**src/rtl/cpu_mem_responder_if.sv**
```systemverilog
// Handshake bundle between the CPU control-unit strobes and the memory responder.
interface cpu_mem_responder_if #(
    parameter int DATA_W = 8,
    parameter int ADDR_W = 5
);
    logic              ins_req;
    logic [ADDR_W-1:0] ins_addr;
    logic              da_req;
    logic              da_we;
    logic [ADDR_W-1:0] da_addr;
    logic [DATA_W-1:0] wdata;
    logic              load_en;
    logic [ADDR_W-1:0] load_addr;
    logic [DATA_W-1:0] load_data;
    logic [DATA_W-1:0] rdata_ins;
    logic [DATA_W-1:0] rdata_da;
    logic              ready;
    logic              ready_ins;
    logic              busy;
    logic              err;

    modport master (
        output ins_req, ins_addr, da_req, da_we, da_addr, wdata,
               load_en, load_addr, load_data,
        input  rdata_ins, rdata_da, ready, ready_ins, busy, err
    );

    modport slave (
        input  ins_req, ins_addr, da_req, da_we, da_addr, wdata,
               load_en, load_addr, load_data,
        output rdata_ins, rdata_da, ready, ready_ins, busy, err
    );
endinterface

```
**src/rtl/cpu_mem_responder.sv**
```systemverilog
// Single-ported RAM responder serving fetch and data strobes with wait states,
// one pending slot per request type and a sticky error flag.
module cpu_mem_responder #(
    parameter int DATA_W      = 8,
    parameter int ADDR_W      = 5,
    parameter int WAIT_CYCLES = 1
) (
    input logic                clk,
    input logic                rst,
    cpu_mem_responder_if.slave bus
);
    localparam int DEPTH = 2 ** ADDR_W;
    localparam logic [3:0] CNT_INIT = (WAIT_CYCLES == 0) ? 4'd0 : 4'(WAIT_CYCLES - 1);

    typedef enum logic [1:0] {S_IDLE, S_WAIT, S_ACCESS, S_RESP} state_t;
    typedef enum logic [1:0] {K_INS, K_RD, K_WR} kind_t;

    localparam state_t S_FIRST = (WAIT_CYCLES == 0) ? S_ACCESS : S_WAIT;

    logic [DATA_W-1:0] mem [DEPTH];

    state_t            state_q, state_d;
    logic [3:0]        cnt_q, cnt_d;
    kind_t             kind_q, kind_d;
    logic [ADDR_W-1:0] addr_q, addr_d;
    logic [DATA_W-1:0] wdata_q, wdata_d;
    logic              pend_ins_q, pend_ins_d;
    logic [ADDR_W-1:0] pins_addr_q, pins_addr_d;
    logic              pend_da_q, pend_da_d;
    logic              pda_we_q, pda_we_d;
    logic [ADDR_W-1:0] pda_addr_q, pda_addr_d;
    logic [DATA_W-1:0] pda_wdata_q, pda_wdata_d;
    logic              ins_prev_q, da_prev_q;
    logic              err_q, err_d;
    logic              ready_q, ready_d;
    logic              ready_ins_q, ready_ins_d;
    logic [DATA_W-1:0] rdata_ins_q, rdata_ins_d;
    logic [DATA_W-1:0] rdata_da_q, rdata_da_d;

    logic              new_ins, new_da, take_ins, take_da;
    logic              in_ins, in_da, load_ok;
    logic              mem_we;
    logic [ADDR_W-1:0] mem_waddr;
    logic [DATA_W-1:0] mem_wdata;

    // A request is the first cycle of a high strobe; a held level is the same request.
    assign new_ins = bus.ins_req & ~ins_prev_q;
    assign new_da  = bus.da_req & ~da_prev_q;
    assign in_ins  = (state_q != S_IDLE) && (kind_q == K_INS);
    assign in_da   = (state_q != S_IDLE) && (kind_q != K_INS);
    assign load_ok = (state_q == S_IDLE) && !bus.ins_req && !bus.da_req
                     && !pend_ins_q && !pend_da_q;

    always_comb begin
        state_d     = state_q;
        cnt_d       = cnt_q;
        kind_d      = kind_q;
        addr_d      = addr_q;
        wdata_d     = wdata_q;
        pend_ins_d  = pend_ins_q;
        pins_addr_d = pins_addr_q;
        pend_da_d   = pend_da_q;
        pda_we_d    = pda_we_q;
        pda_addr_d  = pda_addr_q;
        pda_wdata_d = pda_wdata_q;
        err_d       = err_q;
        ready_d     = 1'b0;
        ready_ins_d = 1'b0;
        rdata_ins_d = rdata_ins_q;
        rdata_da_d  = rdata_da_q;
        mem_we      = 1'b0;
        mem_waddr   = addr_q;
        mem_wdata   = wdata_q;
        take_ins    = 1'b0;
        take_da     = 1'b0;

        case (state_q)
            S_IDLE: begin
                if (pend_ins_q || pend_da_q || new_ins || new_da) begin
                    state_d = S_FIRST;
                    cnt_d   = CNT_INIT;
                end
                if (pend_ins_q) begin
                    kind_d     = K_INS;
                    addr_d     = pins_addr_q;
                    pend_ins_d = 1'b0;
                end else if (pend_da_q) begin
                    kind_d    = pda_we_q ? K_WR : K_RD;
                    addr_d    = pda_addr_q;
                    wdata_d   = pda_wdata_q;
                    pend_da_d = 1'b0;
                end else if (new_ins) begin
                    kind_d   = K_INS;
                    addr_d   = bus.ins_addr;
                    take_ins = 1'b1;
                end else if (new_da) begin
                    kind_d  = bus.da_we ? K_WR : K_RD;
                    addr_d  = bus.da_addr;
                    wdata_d = bus.wdata;
                    take_da = 1'b1;
                end
            end
            S_WAIT: begin
                if (cnt_q == 4'd0) state_d = S_ACCESS;
                else               cnt_d   = cnt_q - 4'd1;
            end
            S_ACCESS: begin
                state_d     = S_RESP;
                ready_d     = 1'b1;
                ready_ins_d = (kind_q == K_INS);
                case (kind_q)
                    K_INS:   rdata_ins_d = mem[addr_q];
                    K_RD:    rdata_da_d  = mem[addr_q];
                    default: mem_we      = 1'b1;
                endcase
            end
            S_RESP:  state_d = S_IDLE;
            default: state_d = S_IDLE;
        endcase

        // Requests not taken this edge go to their pending slot unless that type is already owed.
        if (new_ins && !take_ins) begin
            if (pend_ins_q || in_ins) begin
                err_d = 1'b1;
            end else begin
                pend_ins_d  = 1'b1;
                pins_addr_d = bus.ins_addr;
            end
        end
        if (new_da && !take_da) begin
            if (pend_da_q || in_da) begin
                err_d = 1'b1;
            end else begin
                pend_da_d   = 1'b1;
                pda_we_d    = bus.da_we;
                pda_addr_d  = bus.da_addr;
                pda_wdata_d = bus.wdata;
            end
        end

        if (bus.load_en) begin
            if (load_ok) begin
                mem_we    = 1'b1;
                mem_waddr = bus.load_addr;
                mem_wdata = bus.load_data;
            end else begin
                err_d = 1'b1;
            end
        end
    end

    always_ff @(posedge clk or posedge rst) begin
        if (rst) begin
            state_q     <= S_IDLE;
            cnt_q       <= '0;
            kind_q      <= K_INS;
            addr_q      <= '0;
            wdata_q     <= '0;
            pend_ins_q  <= 1'b0;
            pins_addr_q <= '0;
            pend_da_q   <= 1'b0;
            pda_we_q    <= 1'b0;
            pda_addr_q  <= '0;
            pda_wdata_q <= '0;
            ins_prev_q  <= 1'b0;
            da_prev_q   <= 1'b0;
            err_q       <= 1'b0;
            ready_q     <= 1'b0;
            ready_ins_q <= 1'b0;
            rdata_ins_q <= '0;
            rdata_da_q  <= '0;
        end else begin
            state_q     <= state_d;
            cnt_q       <= cnt_d;
            kind_q      <= kind_d;
            addr_q      <= addr_d;
            wdata_q     <= wdata_d;
            pend_ins_q  <= pend_ins_d;
            pins_addr_q <= pins_addr_d;
            pend_da_q   <= pend_da_d;
            pda_we_q    <= pda_we_d;
            pda_addr_q  <= pda_addr_d;
            pda_wdata_q <= pda_wdata_d;
            ins_prev_q  <= bus.ins_req;
            da_prev_q   <= bus.da_req;
            err_q       <= err_d;
            ready_q     <= ready_d;
            ready_ins_q <= ready_ins_d;
            rdata_ins_q <= rdata_ins_d;
            rdata_da_q  <= rdata_da_d;
        end
    end

    // RAM is not reset; a write pending while rst is high is simply dropped.
    always_ff @(posedge clk) begin
        if (mem_we && !rst) mem[mem_waddr] <= mem_wdata;
    end

    assign bus.busy      = (state_q != S_IDLE);
    assign bus.ready     = ready_q;
    assign bus.ready_ins = ready_ins_q;
    assign bus.rdata_ins = rdata_ins_q;
    assign bus.rdata_da  = rdata_da_q;
    assign bus.err       = err_q;
endmodule

```
**src/flat_wrapper.sv**
```systemverilog
// flat-port wrapper written by rule: the top's interface ports become plain ports
module cpu_mem_responder_flat 
#(
    parameter int DATA_W      = 8,
    parameter int ADDR_W      = 5,
    parameter int WAIT_CYCLES = 1
)
  (clk, rst, bus_ins_req, bus_ins_addr, bus_da_req, bus_da_we, bus_da_addr, bus_wdata, bus_load_en, bus_load_addr, bus_load_data, bus_rdata_ins, bus_rdata_da, bus_ready, bus_ready_ins, bus_busy, bus_err);
  cpu_mem_responder_if #(.DATA_W(DATA_W), .ADDR_W(ADDR_W)) bus_i ();
  input logic clk;
  input logic rst;
  input wire logic [$bits(bus_i.ins_req)-1:0] bus_ins_req;
  input wire logic [$bits(bus_i.ins_addr)-1:0] bus_ins_addr;
  input wire logic [$bits(bus_i.da_req)-1:0] bus_da_req;
  input wire logic [$bits(bus_i.da_we)-1:0] bus_da_we;
  input wire logic [$bits(bus_i.da_addr)-1:0] bus_da_addr;
  input wire logic [$bits(bus_i.wdata)-1:0] bus_wdata;
  input wire logic [$bits(bus_i.load_en)-1:0] bus_load_en;
  input wire logic [$bits(bus_i.load_addr)-1:0] bus_load_addr;
  input wire logic [$bits(bus_i.load_data)-1:0] bus_load_data;
  output wire logic [$bits(bus_i.rdata_ins)-1:0] bus_rdata_ins;
  output wire logic [$bits(bus_i.rdata_da)-1:0] bus_rdata_da;
  output wire logic [$bits(bus_i.ready)-1:0] bus_ready;
  output wire logic [$bits(bus_i.ready_ins)-1:0] bus_ready_ins;
  output wire logic [$bits(bus_i.busy)-1:0] bus_busy;
  output wire logic [$bits(bus_i.err)-1:0] bus_err;
  assign bus_i.ins_req = bus_ins_req;
  assign bus_i.ins_addr = bus_ins_addr;
  assign bus_i.da_req = bus_da_req;
  assign bus_i.da_we = bus_da_we;
  assign bus_i.da_addr = bus_da_addr;
  assign bus_i.wdata = bus_wdata;
  assign bus_i.load_en = bus_load_en;
  assign bus_i.load_addr = bus_load_addr;
  assign bus_i.load_data = bus_load_data;
  assign bus_rdata_ins = bus_i.rdata_ins;
  assign bus_rdata_da = bus_i.rdata_da;
  assign bus_ready = bus_i.ready;
  assign bus_ready_ins = bus_i.ready_ins;
  assign bus_busy = bus_i.busy;
  assign bus_err = bus_i.err;
  cpu_mem_responder #(.DATA_W(DATA_W), .ADDR_W(ADDR_W), .WAIT_CYCLES(WAIT_CYCLES)) u_core (.clk(clk), .rst(rst), .bus(bus_i));
endmodule
```
**config.mk**
```make
export PLATFORM = ihp-sg13g2
export DESIGN_NAME = cpu_mem_responder_flat
export DESIGN_NICKNAME = d
export VERILOG_FILES = /design/src/rtl/cpu_mem_responder_if.sv /design/src/rtl/cpu_mem_responder.sv /design/src/flat_wrapper.sv
export SDC_FILE = /design/constraint.sdc
export NUM_CORES = 1
export LEC_CHECK = 0
export ABC_AREA = 1
export BUFFER_PORTS_ARGS = -buffer_cell sg13g2_buf_1
export CAP_MARGIN = 25
export CELL_PAD_IN_SITES_DETAIL_PLACEMENT = 1
export CELL_PAD_IN_SITES_GLOBAL_PLACEMENT = 2
export CORE_MARGIN = 20
export CORE_UTILIZATION = 42
export DETAILED_ROUTE_END_ITERATION = 10
export PLACE_DENSITY = 0.78
export REMOVE_ABC_BUFFERS = 1
export SYNTH_ARGS = -nofsm -noshare
export SYNTH_HDL_FRONTEND = slang
export SYNTH_SLANG_ARGS = --single-unit
```
**constraint.sdc**
```tcl
create_clock -name clk -period 1.8 [get_ports clk]
set_input_delay 0.09 -clock clk [delete_from_list [all_inputs] [get_ports clk]]
set_output_delay 0.09 -clock clk [all_outputs]
set_load 0.05 [all_outputs]
```
==> metrics.md, run 1 <==
| Metric | Value |
|---|---|
| # DRC | 0 |
| Critical path arrival | 1900 ps |
| Period minus WS final | 1740 ps |
| Final Skew | 7.54 ps |
| P_int | roughly 19 mW |
| Row cnt | 74 |
| Core Box Area | 0.0796 mm^2 |
| Port bufs | 56 |
| First-pass GRT wire length | ~120,000 um |
| LEAKAGE | 2530 nW |
| Maxcap violations | 0 |
| Pre-Repair DR Iteration Count | 5 |
| Yosys warns | 1 |
| Gr usage total | 0.0963 |
| Maximum clock insertion buffer count | 3 |
| Most frequent cells in the layout | nand2_1, nand3_1, nand2_2 |
| Relative slew slack | 0.877 |
| Die X | 325 um |
| Seq cells post-synth | approximately 320 |
| Total chip power | between 20 and 30 mW |
| Non-Filler Instances | 2,715 |
| Share of cells above drive strength 1 | 0.211 |
| Antenna diode count | 0 |
| I/O pins | between 50 and 60 |
| Placed cell count | roughly 2,600 |
| Synth area leader | dfrbpq_1 |
| Run status | finished clean |
| Clock Pin Slew Worst Setup and Hold Paths | 20 ps |
| Ys flop type | dfrbpq_1 |
| Net Switching | 8.52 mW |
| Hpwl dp | 60,300 um |
| Fin nets | 2,753 |
| Final hold vios | 0 |
| Maximum level of the CTS H-tree | 3 |
| Syn Std Cell Area | 0.0341 mm^2 |
| P&R area growth vs syn | 13.4% |
| Post-route setup slack | ~60 ps |
| Commonest non-fill, non-tap cell in the layout | nand2_1 |
| Worst Tran Pin Value | about 310 ps |
| Vias per cell | 5.61 |
| Power Dens Cells | approximately 700 mW/mm^2 |
| CTS Root Cell | buf_16 |
| Tightest Hold Check Type | primary input to async pin |
| Metal3 wire len | 35,200 um |
| Comb pwr share | 0.329 |
| Clk pwr share | 0.228 |
| Post-synthesis cell count | 2,211 |
| Sw Share | 0.315 |
| Final ANT Viol Nets | 0 |
| Vias in the first global route | 16,400 |
| Clock sinks | 319 |
| Post-synth top area share | 0.458 |
| Largest net degree at the start of global routing | 9 |
| Pins Over Slew Limit | 0 |
| FMAX | 575 MHz |
| Hold slack | approximately 160 ps |
| TritonCTS Buffers | 49 |
| Starting Density | 0.429 |
| Flop pwr share | 0.443 |
| Via count | 15,200 |
| Startpoint type of the worst setup path | primary input |
| Tapcells | 0 |
| CTS tree | done |
| Metal4 Wirelength | 910 um |
| Routed length per placed instance | roughly 29 um |
| TNS Setup | 0 ps |
| Max-fanout violation count | 0 |
| Die ar. | 0.106 mm^2 |
| Grt total ovfl | 0 |
| Drt total wl | 78,600 um |
| Insertion delay to the later sink of the worst-skew pair | 280 ps |
| Routability congestion estimate from global placement | around 0.50 |
| Pre-CTS setup slack | -45.4 ps |
| Syn avg cell area | around 15 um^2 |
| Maximum VDD drop | between 30 and 40 mV |
| Worst Path Max Fanout | 8 |
| Antenna violations before repair | 0 |
| Crit path capture type | register |
| Area contributors post-synth | dfrbpq_1, nand2_2, nand3_1 |
| Setup-failing EPs final | 0 |
| Setup Crit Path Kind | primary input to register |
| Final Cycle Share | 0.967 |
| Distinct cell type count after synthesis | 30 |
| Req. time, crit path | 1960 ps |
| Die height | 325 um |
| Metal2 wire length | between 40,000 and 50,000 um |
| DRT iter0 DRCs | ~630 |
| Sequential area share after synthesis | 0.458 |
## final timing paths
path	slack, ps	cells past startpoint	startpoint	endpoint
setup / recovery	60	16	bus_ins_req	u_core.mem[28][2]
hold / removal	160	2	rst	u_core.da_prev_q
setup reg to reg	80	14	u_core.pend_ins_q	u_core.mem[28][2]
hold reg to reg	280	1	u_core.cnt_q[3]	u_core.cnt_q[3]
max in group asynchronous	1040	4	rst	u_core.bus.rdata_ins[0]
min in group clk	230	4	bus_load_en	u_core.bus.err
## power by group through the flow
stage | logic (mW) | registers (mW) | clock network (mW)
2_1_floorplan | 4.15 | 12.5 | 0
3_3_place_gp | 8.49 | 12.0 | 0
3_5_place_dp | 8.66 | 12.1 | 0
4_1_cts | 8.73 | 12.0 | 6.25
5_1_grt | 9.84 | 12.1 | 6.51
6_report | 8.90 | 12.0 | 6.18
## sequential cells by signal, indices dropped and copies added, names as in the netlist, 2 cells and up
name and cells:
u_core.mem 256, u_core.bus.rdata_da 8, u_core.bus.rdata_ins 8, u_core.pda_wdata_q 8, u_core.wdata_q 8, u_core.addr_q 5, u_core.pda_addr_q 5, u_core.pins_addr_q 5
u_core.cnt_q 4, u_core.kind_q 2, u_core.state_q 2
## repair_timing
action,in CTS,in global routing
setup endpoints to repair,16,246
endpoints found under the hold margin,21,0
hold buffers,21,0
gates resized for setup,1,22
setup buffers,0,28
pin swaps,0,16
## stage by stage
stage	instance area (um^2)	utilization
5_1_grt	38700	0.486
3_5_place_dp	35600	0.447
3_3_place_gp	35600	0.447
6_report	38700	0.486
4_1_cts	38200	0.480
2_1_floorplan	32300	-
## cell type report
class / count / area, um^2
clock inverter: 1 / 5.44
clock buffer: 49 / 2220
inverter: 106 / 591
timing repair buffer: 404 / 4170
fill: 5574 / 40900
tie: 256 / 1860
multi-input combinational: 1580 / 14200
sequential: 319 / 15600
## synth_stat cells (2+ instances only)
library cell  instances
buf_2                39
a221oi_1              5
nand2b_1             70
a21oi_1              35
o21ai_1              62
inv_1               103
buf_8                73
nand2_2             365
inv_4                 2
nor2_1               54
nand3_1             423
nand2_1             493
a22oi_1               5
nand3b_1             26
buf_16               24
nor2_2               15
dfrbpq_1            319
buf_4                 5
nor2b_1              10
and2_1                2
buf_1                64
nor3_1                9
## cells by family after synthesis
group,Yosys count,synth area share
mux,1,0.000532
xor+xnor,1,0.000425
simple gates,1469,0.385
compound gates,109,0.0303
other cells,1,0.000213
buf+inv,311,0.126
flops,319,0.458
## layer usage
layer | track usage | up-vias | share of wire
Metal1 | - | 8062 | -
Metal2 | 0.235 | 7034 | 0.54
Metal3 | 0.158 | 140 | 0.45
Metal4 | 0 | 2 | 0.012
Metal5 | 0 | - | 0.00019
## critical path, stage by stage
cell,delay (ps)
dlygate4sd3_1,360
buf_1,80
inv_1,60
nand2_2,80
nor3_2,110
buf_2,140
nand2_1,60
o21ai_1,110
buf_1,140
nand2_2,80
nor2_2,100
buf_8,100
buf_4,120
buf_1,110
nand3_1,110
nand2_2,50
(Power assumes the default switching activity.)
==> run 2, diff against run 1 <==
PLACE_DENSITY = 0.81   (was 0.78)
==> run 2 against run 1 <==
Maximum frequency rose by 3.0%. Cell area rose by 1.2%. First-iteration DRC count fell by 11%. Sequential power barely moved. Final cell count rose by 1.2%. Utilization rose by 0.58 points. Die area did not move. Register-to-register slack improved by 30 ps. Critical path type unchanged. Critical endpoint is now u_core.mem[7][7]. Largest power group unchanged.
==> metrics.md, run 2 (synthesized netlist as in run 1, its figures left out) <==
| Metric | Value |
|---|---|
| Most frequent cells in the layout | nand2_1, nand3_1, nand2_2 |
| Worst path bufs/invs | 8 (unchanged) |
| Routability congestion estimate from global placement | 0.508 (+0.71%) |
| Final Skew | 7.51 ps (-0.0255 ps) |
| R2R cell count | 13 (-1) |
| Starting Density | 0.429 (unchanged) |
| Commonest non-fill, non-tap cell in the layout | nand2_1 |
| Cell count of the worst hold path | 4 |
| Worst Path Max Fanout | 8 (unchanged) |
| Share of cells above drive strength 1 | 0.219 (+0.00802) |
| Tightest Hold Check Type | primary input to register |
| Hold Crit Endpoint | u_core.bus.err |
| Final core utilization | 0.492 (+0.00583) |
| Largest net degree at the start of global routing | 9 (unchanged) |
| Vias in the first global route | 16,400 (+0.29%) |
| Maximum clock insertion buffer count | 3 (unchanged) |
| # DRC | 0 (unchanged) |
| Clock Pin Slew Worst Setup and Hold Paths | 30 ps (about the same) |
| Relative slew slack | 0.853 (-0.0241) |
| Period minus WS final | 1690 ps (-50.2 ps) |
| Crit path top cell by count | nand2_2 |
| Fin nets | 2,786 (+1.2%) |
| Non-Filler Instances | 2,748 (+1.2%) |
| Row cnt | 74 (unchanged) |
| LEAKAGE | 2510 nW (-1.0%) |
| Run status | finished clean |
| Filler Cells Inserted | 5,561 (-0.23%) |
| Setup Crit Path Kind | primary input to register |
| Top reg by flops | u_core.mem |
| Reg-to-Reg End | u_core.mem[7][7] |
| Worst path top cell family by delay | buffers and inverters |
| Critical path arrival | 1840 ps (-60 ps) |
| Placed cell count | 2,641 (+0.96%) |
| Maximum VDD drop | 22.0 mV (-29%) |
| Core Box Area | 0.0796 mm^2 (unchanged) |
| Die ar. | 0.106 mm^2 (unchanged) |
| Setup slack, reg-to-reg | 110 ps (+30 ps) |
| Final Cycle Share | 0.939 (-0.0279) |
| Tapcells | 0 (unchanged) |
| Antenna diode count | 0 (unchanged) |
| Max-fanout violation count | 0 (unchanged) |
| Crit-path cells | dlygate4sd3_1 > buf_1 > inv_1 > nand2_2 > nor3_2 > buf_8 > buf_2 > nand2_2 > o21ai_1 > inv_4 > nor2_2 > buf_8 > buf_1 > nand3_1 > nand2_2 |
| Die height | 325 um (unchanged) |
| Final ANT Viol Nets | 0 (unchanged) |
| Routed length per placed instance | 29.0 um (about the same) |
| TritonCTS Buffers | 49 (unchanged) |
| Pins Over Slew Limit | 0 (unchanged) |
| Clock sinks | 319 (unchanged) |
| Worst Tran Pin Value | 368 ps (+60.5 ps) |
| Worst stage delay on the critical path | 360 ps (about the same) |
| Pre-Repair DR Iteration Count | 4 (-1) |
| Drt total wl | 79,600 um (+1.3%) |
| Maximum level of the CTS H-tree | 3 (unchanged) |
| Hpwl dp | 61,700 um (+2.3%) |
| Insertion delay to the later sink of the worst-skew pair | 280 ps (about the same) |
| First-pass GRT wire length | 120,000 um (+0.76%) |
| CTS tree | done |
| Gr usage total | 0.0971 (+0.000800) |
| P&R area growth vs syn | 14.7% |
| DRT iter0 DRCs | 565 (-11%) |
| Startpoint type of the worst setup path | primary input |
| Maxcap violations | 0 (unchanged) |
| Setup-failing EPs final | 0 (unchanged) |
| I/O pins | 57 (unchanged) |
| CTS Root Cell | buf_16 |
| Final hold vios | 0 (unchanged) |
| Stages on the worst setup path | 15 (-1) |
| Min-delay src | bus_load_en |
| FMAX | 592 MHz (+3.0%) |
| Via count | 15,400 (+0.89%) |
| Max FFs per register | 256 (unchanged) |
| Port bufs | 56 (unchanged) |
| Reg-to-Reg Start | u_core.state_q[0] |
| Crit path capture type | register |
| Power Dens Cells | 693 mW/mm^2 (-0.96%) |
| CP max stage cell | dlygate4sd3_1 |
| Die X | 325 um (unchanged) |
| Vias per cell | 5.59 (-0.33%) |
| Req. time, crit path | 1950 ps (about the same) |
| Antenna violations before repair | 0 (unchanged) |
| Grt total ovfl | 0 (unchanged) |
[run 2: changes by cell type in the layout (fill, tap and decap cells not counted), moves of 2 or more]
| cell | change |
|---|---|
| buf_1 | +9 |
| buf_2 | +2 |
| buf_4 | +19 |
| buf_8 | +2 |
| nand2_1 | -5 |
| nand2_2 | +5 |
[run 2: cell type report]
cell class	instances	area, um^2	share of cell area
clock buffer	49	2220	0.0568
tie	256	1860	0.0475
multi-input combinational	1580	14200	0.363
sequential	319	15600	0.399
inverter	106	591	0.0151
timing repair buffer	437	4620	0.118
clock inverter	1	5.44	0.000139
[run 2: worst max-delay path by stage]
stage	from	to	slack, ps
2_1_floorplan	u_core.addr_q[2]	u_core.mem[20][0]	-2560
3_3_place_gp	u_core.state_q[0]	u_core.mem[24][3]	80
3_5_place_dp	u_core.state_q[0]	u_core.mem[7][3]	-60
4_1_cts	u_core.state_q[0]	u_core.mem[22][3]	0.05
5_1_grt	u_core.state_q[0]	u_core.mem[7][7]	-10
6_report	bus_da_req	u_core.mem[7][7]	110
[run 2: repair_timing]
action | in CTS | in global routing
setup endpoints to repair | 31 | 245
setup buffers | 2 | 34
gates resized for setup | 3 | 47
pin swaps | 2 | 27
hold endpoints to repair | 21 | 0
hold buffers | 21 | 0
[run 2: tightest hold or removal path, cell delays in order]
cell,delay (ps)
buf_1,90
inv_1,70
nor2_1,80
or4_1,90
[run 2: layer usage]
| layer | wire, um | track usage | vias up |
|---|---|---|---|
| Metal1 | - | - | 8112 |
| Metal2 | 44000 | 0.243 | 7092 |
| Metal3 | 34600 | 0.154 | 167 |
| Metal4 | 1110 | 0.000642 | 2 |
| Metal5 | 19 | 0 | - |
[run 2: power by group]
group	internal, mW	total [mW]	switching [mW]
combinational	3.20	9.02	5.83
sequential	11.5	12.0	0.512
clock	3.96	6.14	2.17
[run 2: stage by stage]
step	hold WS (ps)	worst slack [ps]	power, mW	area (um^2)	setup TNS [ps]
after global routing	191	-11.8	28.5	39100	-11.9
after global placement	188	79.0	20.7	35900	0
after detailed placement	195	-63.8	20.9	35900	-551
after floorplan	122	-2560	16.6	32300	-635160
final	205	110	27.1	39100	0
after CTS	185	0.0546	27.1	38500	0
==> run 3, diff against run 2 <==
ABC_AREA = unset   (was 1)
CORE_MARGIN = unset   (was 20)
CORE_UTILIZATION = 47   (was 42)
PLACE_DENSITY = 0.82   (was 0.81)
==> run 3 against run 2 <==
Hold slack lost 82 ps. Cell area shrank 16%. Synthesized area shrank 18%. First-iteration DRC count shrank 30%. Clock power shrank 8.3%. Critical endpoint is now u_core.mem[18][7]. Largest cell class unchanged. Sequential power is essentially flat. Wire length shrank 31%.
==> metrics.md, run 3 <==
| Metric | Value |
|---|---|
| Run status | finished clean |
| P&R area growth vs syn | 18.1% |
| Maximum clock insertion buffer count | 3 (unchanged) |
| I/O pins | 57 (unchanged) |
| Maximum level of the CTS H-tree | 3 (unchanged) |
| Sequential area share after synthesis | 0.559 (+0.101) |
| Die height | 279 um (-14%) |
| Seq cells post-synth | 319 (unchanged) |
| Crit path capture type | register |
| Critical path arrival | 1890 ps (+50 ps) |
| TNS Setup | 0 ps (unchanged) |
| Comb pwr share | 0.257 (-0.075) |
| Maximum VDD drop | 9.50 mV (-57%) |
| Share of cells above drive strength 1 | 0.0821 (-0.137) |
| Hold slack | 122 ps (-82.4 ps) |
| Final core utilization | 0.561 (+0.0697) |
| Syn Std Cell Area | 0.0280 mm^2 (-18%) |
| DRT iter0 DRCs | 393 (-30%) |
| Synth area leader | dfrbpq_1 |
| Worst Tran Pin Value | 433 ps (+64.5 ps) |
| Unrepaired setup endpoints after global routing | false |
| Largest net degree at the start of global routing | 9 (unchanged) |
| Net Switching | 5.41 mW (-36%) |
| Clk pwr share | 0.238 (+0.012) |
| Yosys warns | 1 (unchanged) |
| Total chip power | 23.7 mW (-13%) |
| Filler Cells Inserted | 3,395 (-39%) |
| Max-fanout violation count | 0 (unchanged) |
| Ys flop type | dfrbpq_1 |
| Gr usage total | 0.0932 (-0.00393) |
| Fin nets | 1,584 (-43%) |
| Distinct cell type count after synthesis | 27 (-10%) |
| Routed length per placed instance | 35.6 um (+23%) |
| Port bufs | 56 (unchanged) |
| Clock sinks | 319 (unchanged) |
| Final Cycle Share | 0.946 (+0.00705) |
| Power Dens Cells | 717 mW/mm^2 (+3.4%) |
| Maxcap violations | 0 (unchanged) |
| Relative slew slack | 0.827 (-0.0257) |
| LEAKAGE | 1710 nW (-32%) |
| Grt total ovfl | 0 (unchanged) |
| Die ar. | 0.0778 mm^2 (-26%) |
| Worst Path Max Fanout | 6 (-2) |
| Final Skew | 8.18 ps (+0.665 ps) |
| FMAX | 587 MHz (-0.75%) |
| Hpwl dp | 40,700 um (-34%) |
| Clock Pin Slew Worst Setup and Hold Paths | 30 ps (about the same) |
| Tightest Hold Check Type | primary input to register |
| Post-synthesis cell count | 1,121 (-49%) |
| Final ANT Viol Nets | 0 (unchanged) |
| Vias per cell | 6.03 (+7.8%) |
| Commonest non-fill, non-tap cell in the layout | mux2_1 |
| Most frequent cell after synthesis | mux2_1 |
| Antenna diode count | 0 (unchanged) |
| TritonCTS Buffers | 49 (unchanged) |
| CTS Root Cell | buf_8 |
| Starting Density | 0.475 (+0.0466) |
| Vias in the first global route | 10,600 (-36%) |
| Die X | 279 um (-14%) |
| Flop pwr share | 0.505 (+0.064) |
| Via count | 9,323 (-39%) |
| Core Box Area | 0.0589 mm^2 (-26%) |
| CTS tree | done |
| Metal4 Wirelength | 526 um (-53%) |
| Routability congestion estimate from global placement | 0.463 (-8.8%) |
| Top reg by flops | u_core.mem |
| Row cnt | 64 (-14%) |
| Pre-Repair DR Iteration Count | 4 (unchanged) |
| Metal3 wire len | 24,900 um (-28%) |
| P_int | 18.3 mW (-1.9%) |
| Most frequent cells in the layout | mux2_1, dfrbpq_1, tiehi |
| Max FFs per register | 256 (unchanged) |
| Drt total wl | 55,000 um (-31%) |
| Setup-failing EPs final | 0 (unchanged) |
| # DRC | 0 (unchanged) |
| Tapcells | 0 (unchanged) |
| Metal2 wire length | 29,500 um (-33%) |
| Antenna violations before repair | 0 (unchanged) |
| First-pass GRT wire length | 82,600 um (-31%) |
| Period minus WS final | 1700 ps (+12.7 ps) |
| Syn avg cell area | 25.0 um^2 (+62%) |
| Pins Over Slew Limit | 0 (unchanged) |
| Final hold vios | 0 (unchanged) |
| Insertion delay to the later sink of the worst-skew pair | 310 ps (+30 ps) |
| Setup Crit Path Kind | register to register |
| Req. time, crit path | 1980 ps (+30 ps) |
| Sw Share | 0.229 (-0.0850) |
| Startpoint type of the worst setup path | register |
| Area contributors post-synth | dfrbpq_1, mux2_1, mux4_1 |
| Top cells by count, synth | mux2_1, dfrbpq_1, buf_2, buf_1, mux4_1 |
| Post-synth top area share | 0.559 (+0.101) |
## run 3: path summary, 6_finish.rpt
| kind | slack (ps) | end | cells past startpoint | from |
|---|---|---|---|---|
| hold reg to reg | 310 | u_core.wdata_q[6] | 2 | u_core.wdata_q[6] |
| setup reg to reg | 100 | u_core.mem[18][7] | 6 | u_core.state_q[0] |
| setup / recovery | 100 | u_core.mem[18][7] | 6 | u_core.state_q[0] |
| min in group asynchronous | 210 | u_core.state_q[0] | 2 | rst |
| max in group asynchronous | 1000 | u_core.ins_prev_q | 4 | rst |
| hold / removal | 120 | u_core.bus.err | 4 | bus_load_en |
## run 3: logic make-up (layout without fill, tap and decap cells)
logic type | count (synthesis) | after routing | synth area share
muxes | 477 | 477 | 0.337
DFF | 319 | 319 | 0.559
and+or+nand+nor | 146 | 146 | 0.0460
buffers and inverters | 125 | 295 | 0.0398
AOI/OAI and AO/OA | 53 | 53 | 0.0182
other | 1 | 256 | 0.000259
## run 3: final cells by class
| type | count | area [um^2] | share of cell area |
|---|---|---|---|
| clock inverter | 1 | 5.44 | 0.000165 |
| sequential | 319 | 15600 | 0.473 |
| timing repair buffer | 233 | 2210 | 0.0668 |
| clock buffer | 49 | 2030 | 0.0613 |
| multi-input combinational | 676 | 11300 | 0.341 |
| inverter | 12 | 65.3 | 0.00198 |
| tie | 256 | 1860 | 0.0562 |
## run 3: layer usage
metal / track usage / vias to the layer above / part of all wire
Metal3: 0.152 / 61 / 0.45
Metal4: 0 / 0 / 0.0096
Metal1: - / 4908 / -
Metal2: 0.228 / 4354 / 0.54
Metal5: 0 / - / 0
## run 3: what timing repair did
| item | 4_1_cts | 5_1_grt |
|---|---|---|
| hold endpoints to repair | 26 | 0 |
| pin swaps | 0 | 3 |
| hold buffers | 21 | 0 |
| setup buffers | 0 | 6 |
| setup endpoints to repair | 41 | 193 |
| resized for setup | 3 | 6 |
## run 3: worst max-delay path: stages (launching register included)
cell and delay, ps:
dfrbpq_1 200, nand2b_1 160, nor4_1 340, a22oi_1 330, nor2_2 230, buf_8 140, mux2_1 170
## run 3: power by group through the flow
stage	clock network (mW)	registers [mW]	logic [mW]
6_report	5.63	12.0	6.10
5_1_grt	5.91	12.1	6.58
4_1_cts	5.66	12.0	6.15
3_5_place_dp	0	12.1	6.08
3_3_place_gp	0	12.0	6.01
2_1_floorplan	0	12.5	4.00
## run 3: metrics by stage
stage	setup slack, ps	area (um^2)	std cells
after floorplan	-1330	28800	1263
after global placement	1.63	30600	1469
after detailed placement	-42.4	30600	1469
after CTS	5.17	33000	1540
after global routing	5.20	33000	1546
final	97.4	33000	1546
